## src/rtl/main_mem_fu_if.sv

```systemverilog
// Purpose: bundles the main-memory and register-file handshake lanes of main_mem_fu.
// Ports: master = functional unit side (drives requests and addresses/data), slave = memory/regfile side.
// Each lane carries a level request that is held until its ack is seen high; data is valid alongside the ack.
interface main_mem_fu_if #(
  parameter int data_width        = 32,
  parameter int addr_size         = 16,
  parameter int reg_set_idx_width = 3
);
  // main memory, lanes 1/2
  logic [addr_size-1:0]         addr1_o, addr2_o;
  logic                         read_en1_o, read_en2_o;
  logic [data_width-1:0]        r_data1_i, r_data2_i;
  logic                         read_ack1_i, read_ack2_i;
  logic                         write_en1_o, write_en2_o;
  logic [data_width-1:0]        w_data1_o, w_data2_o;
  logic                         write_ack1_i, write_ack2_i;
  // register file, lanes 1/2
  logic                         reg_read1_o, reg_read2_o;
  logic                         reg_write1_o, reg_write2_o;
  logic [reg_set_idx_width-1:0] reg_set1_idx_o, reg_set2_idx_o;
  logic [data_width-1:0]        reg_data1_o, reg_data2_o;
  logic [data_width-1:0]        reg_data1_i, reg_data2_i;
  logic                         reg_ack1_i, reg_ack2_i;

  modport master (
    output addr1_o, addr2_o, read_en1_o, read_en2_o, write_en1_o, write_en2_o,
    output w_data1_o, w_data2_o, reg_read1_o, reg_read2_o, reg_write1_o, reg_write2_o,
    output reg_set1_idx_o, reg_set2_idx_o, reg_data1_o, reg_data2_o,
    input  r_data1_i, r_data2_i, read_ack1_i, read_ack2_i, write_ack1_i, write_ack2_i,
    input  reg_data1_i, reg_data2_i, reg_ack1_i, reg_ack2_i
  );

  modport slave (
    input  addr1_o, addr2_o, read_en1_o, read_en2_o, write_en1_o, write_en2_o,
    input  w_data1_o, w_data2_o, reg_read1_o, reg_read2_o, reg_write1_o, reg_write2_o,
    input  reg_set1_idx_o, reg_set2_idx_o, reg_data1_o, reg_data2_o,
    output r_data1_i, r_data2_i, read_ack1_i, read_ack2_i, write_ack1_i, write_ack2_i,
    output reg_data1_i, reg_data2_i, reg_ack1_i, reg_ack2_i
  );
endinterface

```

## src/rtl/main_mem_fu.sv

```systemverilog
// Purpose: moves two 32-bit words between main memory and the tile register file (write op: regs->mem, read op: mem->regs).
// Latency: three phases of (request + ack wait + one gap cycle); with zero-wait acks about 7 cycles from start to IDLE.
// Backpressure: every request is a registered level held until its lane's ack; a phase waits for both lanes, no timeout.
// Ports: clk_i/reset_i (sync, active high), on_off_i start pulse, config_i op config
//   ([3] is_read, [6:4] addr set, [9:7] data set 1, [12:10] data set 2, sets 1-based), bus = master side of main_mem_fu_if.
module main_mem_fu #(
  parameter int data_width        = 32,
  parameter int addr_size         = 16,
  parameter int num_reg_sets      = 6,
  parameter int reg_set_idx_width = 3
) (
  input  logic                 clk_i,
  input  logic                 reset_i,
  input  logic                 on_off_i,
  input  logic [addr_size-1:0] config_i,
  main_mem_fu_if.master        bus
);

  typedef enum logic [2:0] {
    IDLE       = 3'd0,
    FETCH_ADDR = 3'd1,
    GAP        = 3'd2,
    FETCH_DATA = 3'd3,
    MEM_WRITE  = 3'd4,
    MEM_READ   = 3'd5,
    REG_WRITE  = 3'd6
  } state_t;

  localparam logic [2:0] SET_MAX = 3'(num_reg_sets);

  state_t     current_state;
  state_t     after_gap;      // phase to enter once the gap cycle is over
  logic       is_read_q;
  logic [2:0] d1_q, d2_q;
  logic       done1, done2;   // lane finished within the current phase

  function automatic logic set_ok(input logic [2:0] f);
    return (f != 3'd0) && (f <= SET_MAX);
  endfunction

  function automatic logic [reg_set_idx_width-1:0] set_idx(input logic [2:0] f);
    logic [2:0] z;
    z = f - 3'd1;
    return reg_set_idx_width'(z);
  endfunction

  logic [2:0] cfg_a, cfg_d1, cfg_d2;
  logic       cfg_valid;
  logic       unused_cfg;

  assign cfg_a      = config_i[6:4];
  assign cfg_d1     = config_i[9:7];
  assign cfg_d2     = config_i[12:10];
  assign cfg_valid  = set_ok(cfg_a) && set_ok(cfg_d1) && set_ok(cfg_d2);
  assign unused_cfg = ^{config_i[2:0], config_i[addr_size-1:13]};

  // An ack only counts while that lane has a request up; this is what makes
  // acks in IDLE, in GAP, on an idle lane or lingering after a drop harmless.
  logic hit1, hit2, fin1, fin2;

  assign hit1 = (bus.reg_read1_o  & bus.reg_ack1_i)  | (bus.reg_write1_o & bus.reg_ack1_i) |
                (bus.read_en1_o   & bus.read_ack1_i) | (bus.write_en1_o  & bus.write_ack1_i);
  assign hit2 = (bus.reg_read2_o  & bus.reg_ack2_i)  | (bus.reg_write2_o & bus.reg_ack2_i) |
                (bus.read_en2_o   & bus.read_ack2_i) | (bus.write_en2_o  & bus.write_ack2_i);
  assign fin1 = done1 | hit1;
  assign fin2 = done2 | hit2;

  always_ff @(posedge clk_i) begin
    if (reset_i) begin
      current_state      <= IDLE;
      after_gap          <= IDLE;
      is_read_q          <= 1'b0;
      d1_q               <= '0;
      d2_q               <= '0;
      done1              <= 1'b0;
      done2              <= 1'b0;
      bus.addr1_o        <= '0;
      bus.addr2_o        <= '0;
      bus.read_en1_o     <= 1'b0;
      bus.read_en2_o     <= 1'b0;
      bus.write_en1_o    <= 1'b0;
      bus.write_en2_o    <= 1'b0;
      bus.w_data1_o      <= '0;
      bus.w_data2_o      <= '0;
      bus.reg_read1_o    <= 1'b0;
      bus.reg_read2_o    <= 1'b0;
      bus.reg_write1_o   <= 1'b0;
      bus.reg_write2_o   <= 1'b0;
      bus.reg_set1_idx_o <= '0;
      bus.reg_set2_idx_o <= '0;
      bus.reg_data1_o    <= '0;
      bus.reg_data2_o    <= '0;
    end else begin
      case (current_state)
        IDLE: begin
          if (on_off_i && cfg_valid) begin
            is_read_q          <= config_i[3];
            d1_q               <= cfg_d1;
            d2_q               <= cfg_d2;
            bus.reg_read1_o    <= 1'b1;
            bus.reg_set1_idx_o <= set_idx(cfg_a);
            done1              <= 1'b0;
            done2              <= 1'b1;   // address fetch uses lane 1 only
            current_state      <= FETCH_ADDR;
          end
        end

        GAP: begin
          current_state <= after_gap;
          done1         <= 1'b0;
          done2         <= 1'b0;
          case (after_gap)
            FETCH_DATA: begin
              bus.reg_read1_o    <= 1'b1;
              bus.reg_read2_o    <= 1'b1;
              bus.reg_set1_idx_o <= set_idx(d1_q);
              bus.reg_set2_idx_o <= set_idx(d2_q);
            end
            MEM_WRITE: begin
              bus.write_en1_o <= 1'b1;
              bus.write_en2_o <= 1'b1;
            end
            MEM_READ: begin
              bus.read_en1_o <= 1'b1;
              bus.read_en2_o <= 1'b1;
            end
            REG_WRITE: begin
              bus.reg_write1_o   <= 1'b1;
              bus.reg_write2_o   <= 1'b1;
              bus.reg_set1_idx_o <= set_idx(d1_q);
              bus.reg_set2_idx_o <= set_idx(d2_q);
            end
            default: ;
          endcase
        end

        default: begin
          // Active phase: each lane drops its request the cycle after its ack.
          done1 <= fin1;
          done2 <= fin2;
          if (hit1) begin
            bus.reg_read1_o  <= 1'b0;
            bus.reg_write1_o <= 1'b0;
            bus.read_en1_o   <= 1'b0;
            bus.write_en1_o  <= 1'b0;
          end
          if (hit2) begin
            bus.reg_read2_o  <= 1'b0;
            bus.reg_write2_o <= 1'b0;
            bus.read_en2_o   <= 1'b0;
            bus.write_en2_o  <= 1'b0;
          end

          case (current_state)
            FETCH_ADDR: begin
              if (hit1) begin
                bus.addr1_o <= bus.reg_data1_i[addr_size-1:0];
                bus.addr2_o <= bus.reg_data1_i[2*addr_size-1:addr_size];
              end
            end
            FETCH_DATA: begin
              if (hit1) bus.w_data1_o <= bus.reg_data1_i;
              if (hit2) bus.w_data2_o <= bus.reg_data2_i;
            end
            MEM_READ: begin
              if (hit1) bus.reg_data1_o <= bus.r_data1_i;
              if (hit2) bus.reg_data2_o <= bus.r_data2_i;
            end
            default: ;
          endcase

          if (fin1 && fin2) begin
            current_state <= GAP;
            case (current_state)
              FETCH_ADDR: after_gap <= is_read_q ? MEM_READ : FETCH_DATA;
              FETCH_DATA: after_gap <= MEM_WRITE;
              MEM_READ:   after_gap <= REG_WRITE;
              default:    after_gap <= IDLE;
            endcase
          end
        end
      endcase
    end
  end

endmodule

```

## src/flat_wrapper.sv

```systemverilog
// flat-port wrapper written by rule: the top's interface ports become plain ports
module main_mem_fu_flat 
#(
  parameter int data_width        = 32,
  parameter int addr_size         = 16,
  parameter int num_reg_sets      = 6,
  parameter int reg_set_idx_width = 3
)
  (clk_i, reset_i, on_off_i, config_i, bus_addr1_o, bus_addr2_o, bus_read_en1_o, bus_read_en2_o, bus_write_en1_o, bus_write_en2_o, bus_w_data1_o, bus_w_data2_o, bus_reg_read1_o, bus_reg_read2_o, bus_reg_write1_o, bus_reg_write2_o, bus_reg_set1_idx_o, bus_reg_set2_idx_o, bus_reg_data1_o, bus_reg_data2_o, bus_r_data1_i, bus_r_data2_i, bus_read_ack1_i, bus_read_ack2_i, bus_write_ack1_i, bus_write_ack2_i, bus_reg_data1_i, bus_reg_data2_i, bus_reg_ack1_i, bus_reg_ack2_i);
  main_mem_fu_if #(.data_width(data_width), .addr_size(addr_size), .reg_set_idx_width(reg_set_idx_width)) bus_i ();
  input  logic clk_i;
  input  logic reset_i;
  input  logic on_off_i;
  input  logic [addr_size-1:0] config_i;
  output wire logic [$bits(bus_i.addr1_o)-1:0] bus_addr1_o;
  output wire logic [$bits(bus_i.addr2_o)-1:0] bus_addr2_o;
  output wire logic [$bits(bus_i.read_en1_o)-1:0] bus_read_en1_o;
  output wire logic [$bits(bus_i.read_en2_o)-1:0] bus_read_en2_o;
  output wire logic [$bits(bus_i.write_en1_o)-1:0] bus_write_en1_o;
  output wire logic [$bits(bus_i.write_en2_o)-1:0] bus_write_en2_o;
  output wire logic [$bits(bus_i.w_data1_o)-1:0] bus_w_data1_o;
  output wire logic [$bits(bus_i.w_data2_o)-1:0] bus_w_data2_o;
  output wire logic [$bits(bus_i.reg_read1_o)-1:0] bus_reg_read1_o;
  output wire logic [$bits(bus_i.reg_read2_o)-1:0] bus_reg_read2_o;
  output wire logic [$bits(bus_i.reg_write1_o)-1:0] bus_reg_write1_o;
  output wire logic [$bits(bus_i.reg_write2_o)-1:0] bus_reg_write2_o;
  output wire logic [$bits(bus_i.reg_set1_idx_o)-1:0] bus_reg_set1_idx_o;
  output wire logic [$bits(bus_i.reg_set2_idx_o)-1:0] bus_reg_set2_idx_o;
  output wire logic [$bits(bus_i.reg_data1_o)-1:0] bus_reg_data1_o;
  output wire logic [$bits(bus_i.reg_data2_o)-1:0] bus_reg_data2_o;
  input wire logic [$bits(bus_i.r_data1_i)-1:0] bus_r_data1_i;
  input wire logic [$bits(bus_i.r_data2_i)-1:0] bus_r_data2_i;
  input wire logic [$bits(bus_i.read_ack1_i)-1:0] bus_read_ack1_i;
  input wire logic [$bits(bus_i.read_ack2_i)-1:0] bus_read_ack2_i;
  input wire logic [$bits(bus_i.write_ack1_i)-1:0] bus_write_ack1_i;
  input wire logic [$bits(bus_i.write_ack2_i)-1:0] bus_write_ack2_i;
  input wire logic [$bits(bus_i.reg_data1_i)-1:0] bus_reg_data1_i;
  input wire logic [$bits(bus_i.reg_data2_i)-1:0] bus_reg_data2_i;
  input wire logic [$bits(bus_i.reg_ack1_i)-1:0] bus_reg_ack1_i;
  input wire logic [$bits(bus_i.reg_ack2_i)-1:0] bus_reg_ack2_i;
  assign bus_addr1_o = bus_i.addr1_o;
  assign bus_addr2_o = bus_i.addr2_o;
  assign bus_read_en1_o = bus_i.read_en1_o;
  assign bus_read_en2_o = bus_i.read_en2_o;
  assign bus_write_en1_o = bus_i.write_en1_o;
  assign bus_write_en2_o = bus_i.write_en2_o;
  assign bus_w_data1_o = bus_i.w_data1_o;
  assign bus_w_data2_o = bus_i.w_data2_o;
  assign bus_reg_read1_o = bus_i.reg_read1_o;
  assign bus_reg_read2_o = bus_i.reg_read2_o;
  assign bus_reg_write1_o = bus_i.reg_write1_o;
  assign bus_reg_write2_o = bus_i.reg_write2_o;
  assign bus_reg_set1_idx_o = bus_i.reg_set1_idx_o;
  assign bus_reg_set2_idx_o = bus_i.reg_set2_idx_o;
  assign bus_reg_data1_o = bus_i.reg_data1_o;
  assign bus_reg_data2_o = bus_i.reg_data2_o;
  assign bus_i.r_data1_i = bus_r_data1_i;
  assign bus_i.r_data2_i = bus_r_data2_i;
  assign bus_i.read_ack1_i = bus_read_ack1_i;
  assign bus_i.read_ack2_i = bus_read_ack2_i;
  assign bus_i.write_ack1_i = bus_write_ack1_i;
  assign bus_i.write_ack2_i = bus_write_ack2_i;
  assign bus_i.reg_data1_i = bus_reg_data1_i;
  assign bus_i.reg_data2_i = bus_reg_data2_i;
  assign bus_i.reg_ack1_i = bus_reg_ack1_i;
  assign bus_i.reg_ack2_i = bus_reg_ack2_i;
  main_mem_fu #(.data_width(data_width), .addr_size(addr_size), .num_reg_sets(num_reg_sets), .reg_set_idx_width(reg_set_idx_width)) u_core (.clk_i(clk_i), .reset_i(reset_i), .on_off_i(on_off_i), .config_i(config_i), .bus(bus_i));
endmodule
```

## config.mk

```make
export PLATFORM = asap7
export DESIGN_NAME = main_mem_fu_flat
export DESIGN_NICKNAME = d
export VERILOG_FILES = /design/src/rtl/main_mem_fu_if.sv /design/src/rtl/main_mem_fu.sv /design/src/flat_wrapper.sv
export SDC_FILE = /design/constraint.sdc
export NUM_CORES = 1
export LEC_CHECK = 0
export BUFFER_PORTS_ARGS = -buffer_cell BUFx2_ASAP7_75t_R
export CORE_UTILIZATION = 55
export CORNER = TC
export CTS_BUF_LIST = BUFx16f_ASAP7_75t_R
export DETAILED_ROUTE_END_ITERATION = 6
export PLACE_DENSITY = 0.95
export SLEW_MARGIN = 25
export SYNTH_ARGS = -nofsm -noshare
export SYNTH_HDL_FRONTEND = slang
export SYNTH_SLANG_ARGS = --single-unit
```

## constraint.sdc

```tcl
# times in ps, capacitances in fF
create_clock -name clk_i -period 400 [get_ports clk_i]
set_input_delay 20 -clock clk_i [delete_from_list [all_inputs] [get_ports clk_i]]
set_output_delay 20 -clock clk_i [all_outputs]
set_load 2 [all_outputs]
```

==> results of run 1 <==
==> cell usage after synthesis <==
master      n  area [um^2]
AOI211x1    2        0.350
OR3x1       5        0.437
NAND2x1   174         15.2
OA22x2      1        0.146
BUFx2      23         1.68
BUFx12f     9         2.36
OR2x2       1       0.0875
OR4x1       9        0.919
OAI22x1     1        0.146
OA222x2     2        0.350
AO32x1      1        0.117
NOR2x1     10        0.875
AO221x1     1        0.146
XOR2x2      1        0.160
AO221x2     1        0.160
AND4x1      1        0.102
AND3x1      5        0.437
OAI21x1     3        0.350
INVx1     191         8.35
AND2x2     10        0.875
BUFx6f     12         1.75
NAND3x1     4        0.642
AOI22x1     1        0.146
OA21x2      9        0.919
DFFHQNx1  189         55.1
AND4x2      1        0.117
AO21x1      9        0.787
OA211x2   179         20.9
XNOR2x2     5        0.802
BUFx3      18         1.57
AOI21x1     1        0.117
==> power by group <==
| group | switching (mW) | internal (mW) |
|---|---|---|
| sequential | 0.00678 | 0.575 |
| clock | 0.260 | 0.347 |
| combinational | 0.0452 | 0.0611 |
==> area by class of cell <==
class | instances | area share
flip-flops and latches | 189 | 0.357
repair buffers | 465 | 0.223
clock inverters | 13 | 0.0120
well taps | 106 | 0.0200
inverters | 191 | 0.0543
multi-input cells | 437 | 0.294
clock buffers | 19 | 0.0395
==> state kept, by name, summed over array words and instances, names as in the netlist <==
signal / count
u_core.bus.reg_write1_o: 1
u_core.bus.reg_data1_o: 32
u_core.bus.read_en2_o: 1
u_core.bus.write_en2_o: 1
u_core.bus.write_en1_o: 1
u_core.bus.reg_set1_idx_o: 3
u_core.after_gap: 3
u_core.bus.addr1_o: 16
u_core.bus.reg_read2_o: 1
u_core.d1_q: 3
u_core.bus.reg_read1_o: 1
u_core.bus.reg_set2_idx_o: 3
u_core.current_state: 3
u_core.bus.addr2_o: 16
u_core.bus.reg_write2_o: 1
u_core.bus.reg_data2_o: 32
u_core.done2: 1
u_core.done1: 1
u_core.bus.w_data1_o: 32
u_core.is_read_q: 1
u_core.bus.read_en1_o: 1
u_core.bus.w_data2_o: 32
u_core.d2_q: 3
==> through the flow <==
| stage | utilization | instances | cell area [um^2] | power (mW) | hold slack, ps |
|---|---|---|---|---|---|
| floorplan | - | 879 | 116 | 0.648 | 33.7 |
| global placement | 0.659 | 1252 | 136 | 0.679 | 55.6 |
| detailed placement | 0.659 | 1252 | 136 | 0.680 | 55.9 |
| CTS | 0.745 | 1420 | 154 | 1.30 | 1.64 |
| global route | 0.745 | 1420 | 154 | 1.32 | 3.29 |
| finish | 0.745 | 1420 | 154 | 1.30 | 6.33 |
==> per-layer routing <==
| layer | routed length, um | global-route usage |
|---|---|---|
| M2 | 870 | 0.244 |
| M3 | 1410 | 0.265 |
| M4 | 402 | 0.0545 |
| M5 | 161 | 0.0395 |
| M6 | 0 | 0 |
| M7 | 0 | 0 |
==> kinds of logic (layout without fill, tap and decap cells) <==
family	count (synthesis)	in the layout	share of synthesized area
compound gates	211	211	0.212
flops	189	189	0.475
xor+xnor	6	6	0.00829
simple gates	220	220	0.170
buf+inv	253	688	0.135
==> how the worst max path moves through the flow <==
stage / startpoint / end / slack [ps] / cells past startpoint
3_5_place_dp: u_core.bus.reg_read1_o / u_core.bus.w_data1_o[27] / 100 / 6
3_3_place_gp: u_core.bus.reg_read1_o / u_core.bus.w_data1_o[26] / 102 / 6
5_1_grt: u_core.bus.reg_read1_o / u_core.bus.w_data1_o[27] / 78 / 6
2_1_floorplan: u_core.bus.reg_read1_o / u_core.bus.addr1_o[10] / 134 / 7
4_1_cts: u_core.bus.reg_read1_o / u_core.bus.w_data1_o[27] / 100 / 6
6_report: u_core.bus.reg_read1_o / u_core.bus.w_data1_o[27] / 61 / 6
==> critical path: stages, from the launching register on <==
cell and delay, ps:
DFFHQNx1 59, AND2x2 27, OA222x2 41, OR4x1 45, BUFx6f 30, NAND2x1 33, OA211x2 32
==> summary.md, run 1 <==
| Metric | Value |
|---|---|
| RSZ-0062 raised after global routing | `no` |
| Max-cap violations | `0` |
| Root Buffer | `BUFx16f` |
| Worst Reg-to-Reg Cells | `6` |
| Post-synthesis sequential area ratio | `0.475` |
| Chip Height | `between 15 and 20 um` |
| Hold Path Origin | `bus_r_data1_i[18]` |
| Area of the multi-input gates | `45.3 um^2` |
| Most frequent cells in the layout | `456 x BUFx2, 190 x INVx1, 189 x DFFHQNx1` |
| Setup CP Type | `reg -> reg` |
| Worst Path Max Fanout | `64` |
| Worst-Margin Slew | `183 ps` |
| Average wire per standard cell | `around 2 um` |
| Leakage | `~160 nW` |
| RR Startpoint | `u_core.bus.reg_read1_o` |
| Synth Instances | `879` |
| Dpl hpwl | `1850 um` |
| First-pass GRT wire length | `4370 um` |
| FILL cells | `779` |
| Clock Latency Late Sink | `61 ps` |
| Synth Net Count | `1032` |
| Nets@finish | `1454` |
| Tcrit/Tclk final | `0.846` |
| Die width | `~17 um` |
| Layout cell share with drive strength beyond 1 | `0.539` |
| Via/cell ratio | `6.59` |
| WP data required | `443 ps` |
| Worst setup margin | `61.5 ps` |
| Hold-fix buffers, CTS | `approximately 140` |
| Yosys cell types | `31` |
| Critical Path AT | `about 380 ps` |
| Power density cells | `8400 nW/um^2` |
| Max Slew Vio Count | `0` |
| Initial drt markers | `328` |
| Reg2reg end | `u_core.bus.w_data1_o[27]` |
| Row count | `53` |
| Total track usage | `0.124` |
| FF/Latch Area | `55.1 um^2` |
| Fin. Hold Viols | `0` |
| Final setup fails | `0` |
| Maximum vdd drop | `4.33 mV` |
| Post-CTS setup buffers | `0` |
| Pre-CTS setup slack | `100 ps` |
| Total number of yosys warnings | `1` |
| WHS Endpoint | `u_core.bus.reg_data1_o[18]` |
| Synthesis-stage register bit count | `189` |
| Rel. slew slack | `0.429` |
| Ports | `327` |
| Worst setup SP type | `flop` |
| Post-route DRC | `0` |
| Area growth syn-to-layout | `32.8%` |
| Initial Util | `0.561` |
| Setup Skew | `between 7 and 8 ps` |
| FMAX | `2.95 GHz` |
| Placer Congestion | `0.551` |
| Clk buf depth | `2` |
| Flop-to-flop setup slack | `61 ps` |
| TritonCTS Sinks | `~190` |
| Number of routed nets with antenna violations | `0` |
| Core area | `between 200 and 250 um^2` |
| Synth Area per Inst | `between 0.1 and 0.15 um^2` |
| Detailed Route WL | `2840 um` |
| Commonest non-fill, non-tap cell in the layout | `BUFx2` |
| Die area | `273 um^2` |
| CTS clk-pin slew, worst paths | `16 ps` |
| DR pass1 iterations | `4` |
| Worst hold path stage count | `3` |
| Worst Setup End Kind | `flop` |
| H-tree levels | `4` |
| TritonCTS Buffers | `17` |
| Hold Crit Class | `in -> reg` |
| Crit path time final | `339 ps` |
| Vias in the first global route | `~9200` |
| ANT cells | `0` |
| Via Count | `9363` |
| Largest net degree at the start of global routing | `94` |
| # resized after CTS | `0` |
| GR Overflow Total | `0` |
| # port buffers | `between 300 and 400` |
| Setup tns final | `0 ps` |
| Syn Std Cell Area | `116 um^2` |
| TritonCTS clock tree | `built` |
| Status | `complete, no violations` |
No activity file was read; power rests on OpenSTA's default activity.
==> run 2: changes to the inputs <==
- CORE_UTILIZATION: 55 -> 46
- PLACE_DENSITY: 0.95 -> 0.89
- clock period: 400 -> 310 ps (I/O delays scaled with it)
==> run 2 against run 1 <==
Routed wire length grew 0.39%. Via count grew 1.6%. Die area grew 17%. Critical path depth is the same. Core utilization shrank 11 points. Critical endpoint is now u_core.bus.reg_data1_o[8].
==> summary.md, run 2 (synthesized netlist as in run 1, its figures left out) <==
| Metric | Value |
|---|---|
| Dpl hpwl | `between 1500 and 2000 um` |
| FMAX | `between 3 and 4 GHz` |
| Status | `complete, no violations` |
| Setup CP Type | `reg -> reg` |
| H-tree levels | `4` |
| Crit path buf inv count | `1` |
| CTS clk-pin slew, worst paths | `15 ps` |
| Final Non-Filler Cells | `1463` |
| Row count | `58` |
| # port buffers | `320` |
| Area of the multi-input gates | `approximately 45 um^2` |
| Ports | `327` |
| # resized after CTS | `0` |
| Vias in the first global route | `9077` |
| Worst setup SP type | `flop` |
| Die area | `320 um^2` |
| Maximum vdd drop | `6.30 mV` |
| Pre-CTS setup slack | `roughly 12 ps` |
| Hold-fix buffers, CTS | `160` |
| Critical Path AT | `approximately 350 ps` |
| Reg2reg end | `u_core.bus.reg_data1_o[8]` |
| Initial Util | `0.469` |
| Largest net degree at the start of global routing | `97` |
| Initial drt markers | `263` |
| Detailed Route WL | `2850 um` |
| Average wire per standard cell | `1.95 um` |
| WP data required | `about 350 ps` |
| Layout cell share with drive strength beyond 1 | `0.549` |
| Worst setup margin | `5.69 ps` |
| Total track usage | `0.105` |
| Commonest non-fill, non-tap cell in the layout | `BUFx2` |
| Hold Crit Class | `in -> reg` |
| Area growth syn-to-layout | `35.3%` |
| Post-route DRC | `0` |
| Nets@finish | `between 1000 and 1500` |
| Die width | `17.9 um` |
| First-pass GRT wire length | `4430 um` |
| DR pass1 iterations | `4` |
| Setup Skew | `6.53 ps` |
| Tcrit/Tclk final | `0.982` |
| Chip Height | `~18 um` |
| WHS Endpoint | `u_core.bus.reg_data2_o[16]` |
| Via Count | `between 9000 and 10000` |
| Cell family with most CP delay | `simple AND/OR/NAND/NOR gates` |
| Core area | `248 um^2` |
| Worst hold path stage count | `3` |
| Clk buf depth | `2` |
| FILL cells | `1055` |
| Final setup fails | `0` |
| TritonCTS Sinks | `189` |
| Rel. slew slack | `0.503` |
| GR Overflow Total | `0` |
| Power density cells | `10500 nW/um^2` |
| Placed cell area | `137 um^2` |
| Flop-to-flop setup slack | `6 ps` |
| Cell area after layout | `157 um^2` |
| Via/cell ratio | `6.50` |
| RSZ-0062 raised after global routing | `no` |
| Max Slew Vio Count | `0` |
| Worst Path Max Fanout | `46` |
| Crit path cell chain | `AND2x2, OA222x2, OR4x1, BUFx6f, NAND2x1, OA211x2` |
| Leakage | `roughly 160 nW` |
| RR Startpoint | `u_core.bus.reg_read1_o` |
| Number of routed nets with antenna violations | `0` |
| TritonCTS Buffers | `17` |
| Worst-Margin Slew | `approximately 160 ps` |
| FF/Latch Area | `55.1 um^2` |
| Worst Reg-to-Reg Cells | `6` |
| Max-cap violations | `0` |
| Fin. Hold Viols | `0` |
| ANT cells | `0` |
| Critical path's slowest cell | `DFFHQNx1` |
| Root Buffer | `BUFx16f` |
| Post-placement cell count | `roughly 1300` |
| Setup tns final | `0 ps` |
| Crit path largest cell delay | `59 ps` |
| Crit path time final | `304 ps` |
| Hold Path Origin | `bus_r_data2_i[16]` |
| Worst Setup End Kind | `flop` |
| Post-CTS setup buffers | `0` |
| Most frequent cells in the layout | `484 x BUFx2, 191 x INVx1, 189 x DFFHQNx1` |
| Tot Pwr | `1.65 mW` |
| Placer Congestion | `roughly 0.56` |
| TritonCTS clock tree | `built` |
| Clock Latency Late Sink | `61 ps` |
==> run 2: cell types whose count changed in the layout (fill, tap and decap cells not counted), sizes merged <==
| cell | previous run | this run |
|---|---|---|
| BUF | 484 | 516 |
| CKINVDC | 2 | 3 |
==> run 2: metal layers <==
metal	share of wire	routed length [um]	vias up	GRT usage
M1	-	-	3748	-
M4	0.12	349	179	0.0478
M2	0.34	955	4847	0.215
M7	0	0	-	0
M5	0.058	166	0	0.0405
M6	0	0	0	0
M3	0.48	1380	740	0.212
==> run 2: cell type report <==
type | instances | share of cell area
well taps | 116 | 0.0215
repair buffers | 498 | 0.236
inverters | 191 | 0.0534
flip-flops and latches | 189 | 0.351
clock inverters | 14 | 0.0136
clock buffers | 18 | 0.0367
multi-input cells | 437 | 0.288
==> run 2: how the worst max path moves through the flow <==
stage / startpoint / to / slack, ps / depth (start not counted)
global placement: u_core.bus.reg_read1_o / u_core.bus.w_data1_o[17] / 19 / 6
finish: u_core.bus.reg_read1_o / u_core.bus.reg_data1_o[8] / 6 / 6
detailed placement: u_core.bus.reg_read1_o / u_core.bus.w_data1_o[11] / 12 / 6
global route: u_core.bus.reg_read1_o / u_core.bus.w_data1_o[16] / 2 / 6
floorplan: u_core.bus.reg_read1_o / u_core.bus.addr1_o[10] / 44 / 7
CTS: u_core.bus.reg_read1_o / u_core.bus.w_data1_o[16] / 12 / 6
==> run 2: report_power, final <==
part           leakage, nW  switching (mW)  internal, mW  total (mW)
Combinational          110          0.0595        0.0837       0.143
Clock                 11.1           0.333         0.426       0.760
Sequential            41.4         0.00864         0.742       0.751
==> run 2: per-stage QoR <==
stage,hold slack (ps),utilization
floorplan,29.2,-
global placement,51.1,0.554
detailed placement,51.4,0.554
CTS,0.278,0.633
global route,-0.525,0.634
finish,3.96,0.634
==> run 2: worst register-to-register path, stage by stage, from the launching register on <==
cell      delay [ps]
DFFHQNx1          59
AND2x2            28
OA222x2           41
OR4x1             52
BUFx6f            37
NAND2x1           42
OA211x2           29
